==> src/rtl/dumbrv_spi_pkg.sv <==
// dumbrv_spi_pkg: shared FSM state encoding and SPI mode constants
// for the dumbrv SPI master.
package dumbrv_spi_pkg;

    typedef enum logic [2:0] {
        ST_IDLE,
        ST_SETUP,
        ST_SHIFT,
        ST_ACTIVE,
        ST_HOLD,
        ST_GAP
    } spi_state_e;

    localparam logic CPOL_LOW         = 1'b0;
    localparam logic CPOL_HIGH        = 1'b1;
    localparam logic CPHA_SAMPLE_LEAD = 1'b0;
    localparam logic CPHA_SHIFT_LEAD  = 1'b1;

endpackage

==> src/rtl/dumbrv_spi_clkdiv.sv <==
// dumbrv_spi_clkdiv: half-period tick generator, tick every div_i+1
// cycles; restart_i holds the count at zero.
module dumbrv_spi_clkdiv
    import dumbrv_spi_pkg::*;
#(
    parameter int DIV_W = 8
) (
    input  logic             clk,
    input  logic             rst_n,
    input  logic             restart_i,
    input  logic [DIV_W-1:0] div_i,
    output logic             tick_o
);

    logic [DIV_W-1:0] cnt_q;
    logic [DIV_W-1:0] cnt_d;

    assign tick_o = (cnt_q == div_i);

    // Wrap on tick so back-to-back halves have equal length.
    always_comb begin
        cnt_d = cnt_q + 1'b1;
        if (restart_i || tick_o) begin
            cnt_d = '0;
        end
    end

    // Counter register.
    always_ff @(posedge clk) begin
        if (!rst_n) begin
            cnt_q <= '0;
        end else begin
            cnt_q <= cnt_d;
        end
    end

endmodule

==> src/rtl/dumbrv_spi_master.sv <==
// dumbrv_spi_master: SPI master with per-word chip-select control,
// runtime mode and divider, MSB-first shifter.
module dumbrv_spi_master
    import dumbrv_spi_pkg::*;
#(
    parameter int NUM_CS = 2,
    parameter int DATA_W = 8,
    parameter int DIV_W  = 8,
    localparam int CS_W  = (NUM_CS > 1) ? $clog2(NUM_CS) : 1
) (
    input  logic              clk,
    input  logic              rst_n,
    input  logic              req_valid,
    output logic              req_ready,
    input  logic [CS_W-1:0]   req_cs,
    input  logic [DATA_W-1:0] req_wdata,
    input  logic              req_last,
    input  logic [DIV_W-1:0]  cfg_div,
    input  logic              cfg_cpol,
    input  logic              cfg_cpha,
    output logic              rsp_valid,
    output logic [DATA_W-1:0] rsp_rdata,
    output logic              spi_sck,
    output logic              spi_mosi,
    input  logic              spi_miso,
    output logic [NUM_CS-1:0] spi_cs
);

    localparam int HC_W = $clog2(2 * DATA_W);
    localparam logic [HC_W-1:0] HC_LAST = HC_W'(2 * DATA_W - 1);

    spi_state_e        state_q;
    logic [DIV_W-1:0]  div_q;
    logic              cpol_q;
    logic              cpha_q;
    logic [CS_W-1:0]   idx_q;
    logic              last_q;
    logic              pend_q;
    logic [DATA_W-1:0] wdata_q;
    logic [DATA_W-1:0] tx_q;
    logic [DATA_W-1:0] rx_q;
    logic [DATA_W-1:0] rdata_q;
    logic [HC_W-1:0]   hcnt_q;
    logic [NUM_CS-1:0] cs_q;
    logic              sck_q;
    logic              mosi_q;
    logic              rsp_q;
    logic              tick;
    logic              restart;

    // Out-of-range indices decode to no select at all.
    function automatic logic [NUM_CS-1:0] cs_dec(
        input logic [CS_W-1:0] idx
    );
        logic [NUM_CS-1:0] d;
        for (int i = 0; i < NUM_CS; i++) begin
            d[i] = (idx == CS_W'(i));
        end
        return d;
    endfunction

    // Sample-first mode pre-shifts since the MSB already sits on mosi.
    function automatic logic [DATA_W-1:0] tx_init(
        input logic [DATA_W-1:0] w,
        input logic              cpha
    );
        return (cpha == CPHA_SHIFT_LEAD) ? w : (w << 1);
    endfunction

    assign restart   = (state_q == ST_IDLE) || (state_q == ST_ACTIVE);
    assign req_ready = restart;
    assign rsp_valid = rsp_q;
    assign rsp_rdata = rdata_q;
    assign spi_sck   = sck_q;
    assign spi_mosi  = mosi_q;
    assign spi_cs    = cs_q;

    dumbrv_spi_clkdiv #(
        .DIV_W(DIV_W)
    ) u_clkdiv (
        .clk      (clk),
        .rst_n    (rst_n),
        .restart_i(restart),
        .div_i    (div_q),
        .tick_o   (tick)
    );

    // Transfer FSM, shifter and chip-select register.
    always_ff @(posedge clk) begin
        if (!rst_n) begin
            state_q <= ST_IDLE;
            div_q   <= '0;
            cpol_q  <= 1'b0;
            cpha_q  <= 1'b0;
            idx_q   <= '0;
            last_q  <= 1'b0;
            pend_q  <= 1'b0;
            wdata_q <= '0;
            tx_q    <= '0;
            rx_q    <= '0;
            rdata_q <= '0;
            hcnt_q  <= '0;
            cs_q    <= '0;
            sck_q   <= 1'b0;
            mosi_q  <= 1'b0;
            rsp_q   <= 1'b0;
        end else begin
            rsp_q <= 1'b0;
            unique case (state_q)
                ST_IDLE: begin
                    sck_q <= cfg_cpol;
                    if (req_valid) begin
                        div_q   <= cfg_div;
                        cpol_q  <= cfg_cpol;
                        cpha_q  <= cfg_cpha;
                        idx_q   <= req_cs;
                        last_q  <= req_last;
                        cs_q    <= cs_dec(req_cs);
                        mosi_q  <= req_wdata[DATA_W-1];
                        tx_q    <= tx_init(req_wdata, cfg_cpha);
                        state_q <= ST_SETUP;
                    end
                end
                ST_SETUP: begin
                    if (tick) begin
                        sck_q   <= ~sck_q;
                        hcnt_q  <= '0;
                        state_q <= ST_SHIFT;
                        if (cpha_q == CPHA_SAMPLE_LEAD) begin
                            rx_q <= {rx_q[DATA_W-2:0], spi_miso};
                        end else begin
                            mosi_q <= tx_q[DATA_W-1];
                            tx_q   <= tx_q << 1;
                        end
                    end
                end
                ST_SHIFT: begin
                    if (tick && (hcnt_q == HC_LAST)) begin
                        rsp_q   <= 1'b1;
                        rdata_q <= rx_q;
                        state_q <= last_q ? ST_HOLD : ST_ACTIVE;
                    end else if (tick) begin
                        sck_q  <= ~sck_q;
                        hcnt_q <= hcnt_q + 1'b1;
                        if (hcnt_q[0] ^ (cpha_q == CPHA_SHIFT_LEAD)) begin
                            rx_q <= {rx_q[DATA_W-2:0], spi_miso};
                        end else begin
                            mosi_q <= tx_q[DATA_W-1];
                            tx_q   <= tx_q << 1;
                        end
                    end
                end
                ST_ACTIVE: begin
                    sck_q <= cpol_q;
                    if (req_valid) begin
                        idx_q  <= req_cs;
                        last_q <= req_last;
                        if (req_cs == idx_q) begin
                            mosi_q  <= req_wdata[DATA_W-1];
                            tx_q    <= tx_init(req_wdata, cpha_q);
                            state_q <= ST_SETUP;
                        end else begin
                            wdata_q <= req_wdata;
                            pend_q  <= 1'b1;
                            state_q <= ST_HOLD;
                        end
                    end
                end
                ST_HOLD: begin
                    if (tick) begin
                        cs_q    <= '0;
                        sck_q   <= cpol_q;
                        state_q <= pend_q ? ST_GAP : ST_IDLE;
                    end
                end
                ST_GAP: begin
                    if (tick) begin
                        pend_q  <= 1'b0;
                        cs_q    <= cs_dec(idx_q);
                        mosi_q  <= wdata_q[DATA_W-1];
                        tx_q    <= tx_init(wdata_q, cpha_q);
                        state_q <= ST_SETUP;
                    end
                end
                default: state_q <= ST_IDLE;
            endcase
        end
    end

endmodule
==> config.mk <==
export PLATFORM = ihp-sg13g2
export DESIGN_NAME = dumbrv_spi_master
export DESIGN_NICKNAME = d
export VERILOG_FILES = /design/src/rtl/dumbrv_spi_pkg.sv /design/src/rtl/dumbrv_spi_clkdiv.sv /design/src/rtl/dumbrv_spi_master.sv
export SDC_FILE = /design/constraint.sdc
export NUM_CORES = 1
export LEC_CHECK = 0
export BUFFER_PORTS_ARGS = -buffer_cell sg13g2_buf_2
export CAP_MARGIN = 25
export CORE_ASPECT_RATIO = 1.5
export CORE_MARGIN = 22
export CORE_UTILIZATION = 45
export CTS_BUF_LIST = sg13g2_buf_2
export DETAILED_ROUTE_END_ITERATION = 7
export MAX_ROUTING_LAYER = Metal4
export PLACE_DENSITY = 0.74
export SYNTH_ARGS = -nofsm -noshare
export SYNTH_HDL_FRONTEND = slang
export SYNTH_SLANG_ARGS = --single-unit
==> constraint.sdc <==
create_clock -name clk -period 3.1 [get_ports clk]
set_clock_uncertainty 0.05 [all_clocks]
set_input_delay 0.155 -clock clk [delete_from_list [all_inputs] [get_ports clk]]
set_output_delay 0.155 -clock clk [all_outputs]
set_load 0.03 [all_outputs]
==> results of run 1 <==
[repair_timing]
action                                 4_1_cts  5_1_grt
hold buffers                                20        0
endpoints found under the hold margin       20        0
setup endpoints to repair                    0        0
[sequential cells by signal (all words and copies together), names as in the netlist, 2 cells and up]
name / flops
tx_q: 8
state_q: 3
wdata_q: 8
u_clkdiv.cnt_q: 8
hcnt_q: 4
rx_q: 8
div_q: 8
rsp_rdata: 8
spi_cs: 2
[worst min-delay path: stages]
cell	delay, ns
buf_2	0.09
a21oi_1	0.07
a221oi_1	0.08
[cell type report]
class | count | area (µm²) | area share
Multi-Input combinational cell | 332 | 3462 | 0.4181
Sequential cell | 65 | 3184 | 0.3845
Timing Repair Buffer | 89 | 894.5 | 0.1080
Tie cell | 65 | 471.7 | 0.05697
Clock buffer | 17 | 154.2 | 0.01862
Clock inverter | 15 | 81.65 | 0.009860
Inverter | 6 | 32.66 | 0.003944
[cell usage in the layout, fill, tap and decap left out, drive strengths merged, types with 11 or more instances in the layout]
cell         count
nand3b          21
dfrbpq          65
xnor2           12
nand3           11
mux2            30
nand2           49
buf             86
dlygate4sd3     20
a21oi           63
nand2b          24
o21ai           14
inv             21
and2            26
nor2            27
tiehi           65
[power groups by stage]
stage / logic [mW] / registers (mW) / clock network, mW
floorplan: 0.657 / 1.37 / 0
global placement: 0.759 / 1.38 / 0
detailed placement: 0.773 / 1.38 / 0
CTS: 0.793 / 1.36 / 0.344
global route: 0.872 / 1.37 / 0.381
finish: 0.797 / 1.36 / 0.335
[stage by stage]
step           utilization  worst slack (ns)
2_1_floorplan            -             1.760
3_3_place_gp        0.5017             1.217
3_5_place_dp        0.5017             1.145
4_1_cts             0.5382             1.108
5_1_grt             0.5382            0.9381
6_report            0.5382             1.102
[cell families after synthesis]
group,after synthesis,share of synthesized area
simple gates,186,0.2402
compound gates,98,0.1367
flops,65,0.4519
buf+inv,42,0.05587
mux,30,0.07724
xor+xnor,18,0.03708
other cells,1,0.001030
[metal layers]
layer	GRT usage	vias to the layer above	part of all wire	wire length [µm]
Metal1	-	1788	-	-
Metal2	0.1930	1467	0.59	7975
Metal3	0.08225	131	0.35	4721
Metal4	0.004346	0	0.056	748
Metal5	-	-	0	0
[how the worst max path moves through the flow]
stage | start | endpoint | slack [ns] | depth (start not counted)
after floorplan | u_clkdiv.cnt_q[4] | tx_q[1] | 1.76 | 7
after global placement | u_clkdiv.cnt_q[4] | rx_q[0] | 1.22 | 5
after detailed placement | u_clkdiv.cnt_q[4] | rx_q[1] | 1.14 | 5
after CTS | u_clkdiv.cnt_q[4] | rx_q[1] | 1.11 | 5
after global routing | u_clkdiv.cnt_q[4] | rx_q[1] | 0.94 | 5
final | u_clkdiv.cnt_q[4] | rx_q[1] | 1.10 | 5
==> flow_summary.json, run 1 <==
{
  "powerDensity_nw_per_um2": 301.0,
  "routedWlPerCell_um": 22.83,
  "fmaxAchievable_ghz": 0.5005,
  "path_class": "reg -> reg",
  "clock_tree.buffer_depth": 2,
  "grt_pass1_vias": 3326,
  "grt.total_usage": 0.09212,
  "slew_viol_final": 0,
  "dp_hpwl_um": 10390,
  "power_frac_seq": 0.546,
  "dp.cells": 537,
  "p_switching_mw": 0.7288,
  "postCtsSetupBuffers": 0,
  "fin_area_um2": 8281,
  "drt-total-wl_um": 13450,
  "io_pins": 38,
  "vias": 3386,
  "yosysWarnings": 1,
  "ir_worst_vdd_mv": 3.087,
  "p_total_mw": 2.493,
  "p_clk_frac": 0.134,
  "ant_nets": 0,
  "worst_setup_path_start_kind": "flop",
  "synthCells": 440,
  "num-fill-cells": 888,
  "endpoint_kind": "flop",
  "rsz0062_at_grt": "false",
  "coreArea_um2": 15390,
  "cpMostUsedCell": "nand4_1",
  "antenna_found_initial": 0,
  "worstMarginPinSlew_ns": 0.6173,
  "path_max_fanout": 8,
  "synth.distinct_cells": 33,
  "finalNetCount": 600,
  "cp.required_ns": 3.28,
  "cts_buffers": 17,
  "worst-path-buf-inv": 0,
  "drc": 0,
  "leakagePower_nw": 474.0,
  "combPwrFrac": 0.320,
  "r2r_cells": 5,
  "yosys-top-cells-count": "dfrbpq_1 (65), a21oi_1 (63), nand2_1 (48), mux2_1 (30), and2_1 (26)",
  "p_int_mw": 1.764,
  "die_h_um": 197.3,
  "yosysMostFrequentCell": "dfrbpq_1",
  "instances_no_fill": 589,
  "drt_iter0_drc": 195,
  "viasPerCell": 5.749,
  "finalCriticalPeriod_ns": 1.998,
  "cts.reportedPaths.clkPinSlew_ns": 0.06,
  "clockRootBuffer": "buf_2",
  "status": "complete, but fails checks",
  "yosysSeqAreaShare": 0.4519,
  "yosysTopAreaCellShare": 0.4519,
  "crit_path_max_incr_delay_ns": 0.57,
  "drive_above_1_share": 0.1019,
  "post_dp_cell_area_um2": 7718,
  "hp-start": "req_valid",
  "fin_crit_sh": 0.6446,
  "synthFlopType": "dfrbpq_1",
  "crit_chain": "xnor2_1 > nand4_1 > nor4_2 > nand4_1 > mux2_1",
  "holdWs_ns": 0.04678,
  "r2r-end": "rx_q[1]",
  "avgSynthCellArea_um2": 16.02,
  "cts_sinks": 65,
  "rows": 40,
  "swShare": 0.2923,
  "grt_pass1_wl_um": 21180,
  "syn_area_um2": 7047,
  "grt-ovfl-total": 0,
  "gp_congestion": 0.6087,
  "max-slew-margin-rel": 0.7538,
  "cts.repair.resized": 0,
  "rrSetupSlack_ns": 1.10,
  "taps": 0,
  "port_buffers": 37,
  "n_antenna_cell": 0,
  "hold_class": "in -> reg",
  "clock_latency_ns": 0.35,
  "die-area_um2": 28840,
  "ys_ff_latch": 65,
  "setup_tns_ns": 0,
  "setup_viol": 0,
  "hold_viol": 0,
  "area_growth_pct": 17.51,
  "violations": "max-fanout violations",
  "start_util": 0.4580,
  "cts_tree": "done",
  "drv_fanout": 1,
  "r2r_start": "u_clkdiv.cnt_q[4]",
  "firstDrtPassIters": 4,
  "cap_violations": 0,
  "whs_path_depth": 3,
  "crit_family": "simple AND/OR/NAND/NOR gates",
  "die_w_um": 146.2,
  "crit_slowest_cell": "nand4_1",
  "min_to": "state_q[1]",
  "htreeDepth": 4,
  "synth_largest_area_cell": "dfrbpq_1",
  "synth_area_leaders": "dfrbpq_1 (45%), a21oi_1 (8.1%), mux2_1 (7.7%)",
  "cp.arrival_ns": 2.17,
  "grt_start_max_net_pins": 17
}
(Power assumes the default switching activity.)
==> run 2, diff against run 1 <==
--- a/config.mk
+++ b/config.mk
@@ -13,7 +13,7 @@
 export CTS_BUF_LIST = sg13g2_buf_2
 export DETAILED_ROUTE_END_ITERATION = 7
 export MAX_ROUTING_LAYER = Metal4
-export PLACE_DENSITY = 0.74
+export PLACE_DENSITY = 0.77
 export SYNTH_ARGS = -nofsm -noshare
 export SYNTH_HDL_FRONTEND = slang
 export SYNTH_SLANG_ARGS = --single-unit
==> constraint.sdc (replaced) <==
create_clock -name clk -period 1.7 [get_ports clk]
set_clock_uncertainty 0.05 [all_clocks]
set_input_delay 0.085 -clock clk [delete_from_list [all_inputs] [get_ports clk]]
set_output_delay 0.085 -clock clk [all_outputs]
set_load 0.03 [all_outputs]
==> flow_summary.json, run 2 (synthesis results as in run 1) <==
{
  "crit_slowest_cell": "nor3_2",
  "worstMarginPinSlew_ns": 0.3692,
  "drt_iter0_drc": 250,
  "ff_latch_area_um2": 3184,
  "clockRootBuffer": "buf_2",
  "die_h_um": 197.3,
  "rsz0062_at_grt": "false",
  "post_dp_cell_area_um2": 7791,
  "grt_pass1_vias": 3437,
  "cap_violations": 0,
  "slew_viol_final": 0,
  "clock_latency_ns": 0.34,
  "whs_path_depth": 5,
  "fin_area_um2": 8408,
  "io_pins": 38,
  "violations": "max-fanout violations",
  "port_buffers": 37,
  "cts_sinks": 65,
  "swShare": 0.2886,
  "path_max_fanout": 8,
  "htreeDepth": 4,
  "cp.arrival_ns": 1.72,
  "cpMostUsedCell": "buf_1",
  "drive_above_1_share": 0.1032,
  "grt_start_max_net_pins": 17,
  "multi_input_area_um2": 3467,
  "fin_crit_sh": 0.9246,
  "firstDrtPassIters": 4,
  "area_growth_pct": 19.31,
  "crit_family": "simple AND/OR/NAND/NOR gates",
  "ir_worst_vdd_mv": 5.498,
  "viasPerCell": 5.810,
  "cts_tree": "done",
  "status": "complete, but fails checks",
  "crit_path_max_incr_delay_ns": 0.25,
  "worst_setup_path_start_kind": "flop",
  "fmaxAchievable_ghz": 0.6362,
  "hold_viol": 0,
  "antenna_found_initial": 0,
  "hold_class": "in -> reg",
  "setup_tns_ns": 0,
  "dp_hpwl_um": 10520,
  "grt.total_usage": 0.09237,
  "coreArea_um2": 15390,
  "start_util": 0.4580,
  "p_int_mw": 3.253,
  "routedWlPerCell_um": 22.48,
  "drt-total-wl_um": 13510,
  "finalNetCount": 612,
  "r2r_cells": 7,
  "finalCriticalPeriod_ns": 1.572,
  "drv_fanout": 1,
  "cts_buffers": 17,
  "num-fill-cells": 880,
  "setup_viol": 0,
  "leakagePower_nw": 468.6,
  "taps": 0,
  "n_antenna_cell": 0,
  "max-slew-margin-rel": 0.8528,
  "p_switching_mw": 1.320,
  "die_w_um": 146.2,
  "crit_chain": "xnor2_1 > nand4_1 > buf_1 > nor3_2 > buf_1 > nand2_1 > a21oi_1",
  "powerDensity_nw_per_um2": 543.9,
  "rrSetupSlack_ns": 0.13,
  "clock_tree.buffer_depth": 2,
  "die-area_um2": 28840,
  "mostFrequentLayoutCells": "dfrbpq_1 (65), tiehi (65), a21oi_1 (63), buf_2 (54), nand2_1 (48)",
  "grt-ovfl-total": 0,
  "rows": 40,
  "worstSetupPathDepth": 7,
  "path_class": "reg -> reg",
  "grt_pass1_wl_um": 21480,
  "cp.required_ns": 1.85,
  "power_frac_seq": 0.543,
  "holdWs_ns": 0.1757,
  "vias": 3492,
  "combPwrFrac": 0.327,
  "endpoint_kind": "flop",
  "drc": 0,
  "p_clk_frac": 0.130,
  "cts.reportedPaths.clkPinSlew_ns": 0.06,
  "ant_nets": 0,
  "gp_congestion": 0.6089,
  "worst-path-buf-inv": 2
}
-- run 2: cell count changes in the layout (fill, tap and decap cells not counted) --
| cell | before | now |
|---|---|---|
| nand2b_2 | 0 | 1 |
| buf_1 | 32 | 40 |
| nand2b_1 | 24 | 23 |
| dlygate4sd3_1 | 20 | 23 |
| buf_4 | 0 | 1 |
-- run 2: routing by layer --
layer	up-vias	GRT usage	wire length (µm)
Metal5	-	-	0
Metal3	91	0.08820	5031
Metal2	1588	0.1875	7953
Metal1	1813	-	-
Metal4	0	0.002736	528
-- run 2: through the flow --
stage / instances / total power, mW / setup WS [ns] / utilization
6_report: 601 / 4.573 / 0.1282 / 0.5465
5_1_grt: 601 / 4.814 / 0.005721 / 0.5465
4_1_cts: 600 / 4.579 / 0.1114 / 0.5450
3_5_place_dp: 546 / 3.966 / 0.1383 / 0.5064
3_3_place_gp: 546 / 3.933 / 0.1743 / 0.5064
2_1_floorplan: 504 / 3.694 / 0.3601 / -
-- run 2: power by group through the flow --
stage	Sequential, mW	Clock (mW)	Combinational (mW)
floorplan	2.50	0	1.20
global placement	2.51	0	1.42
detailed placement	2.52	0	1.45
CTS	2.48	0.616	1.48
global route	2.50	0.679	1.64
finish	2.48	0.596	1.50
-- run 2: worst paths after layout --
kind / start / to
setup / recovery: u_clkdiv.cnt_q[4] / rsp_rdata[2]
hold / removal: cfg_cpha / tx_q[1]
setup reg to reg: u_clkdiv.cnt_q[4] / rsp_rdata[2]
hold reg to reg: rx_q[6] / rsp_rdata[6]
-- run 2: timing repair --
item,CTS,global route
setup buffers,0,0
gates resized for setup,0,1
endpoints found under the hold margin,23,3
hold buffers,22,1
endpoints found under the setup margin,0,4
-- run 2: worst reg2reg max path: stages (launching register included) --
cell      delay (ns)
dfrbpq_1        0.24
xnor2_1         0.14
nand4_1         0.21
buf_1           0.17
nor3_2          0.25
buf_1           0.22
nand2_1         0.08
a21oi_1         0.08
-- run 2: cell type report --
| cell class | instances | share of cell area |
|---|---|---|
| inverters | 6 | 0.003884 |
| tie cells | 65 | 0.05611 |
| repair buffers | 101 | 0.1208 |
| clock inverters | 15 | 0.009711 |
| clock buffers | 17 | 0.01834 |
| multi-input cells | 332 | 0.4124 |
| flip-flops and latches | 65 | 0.3787 |
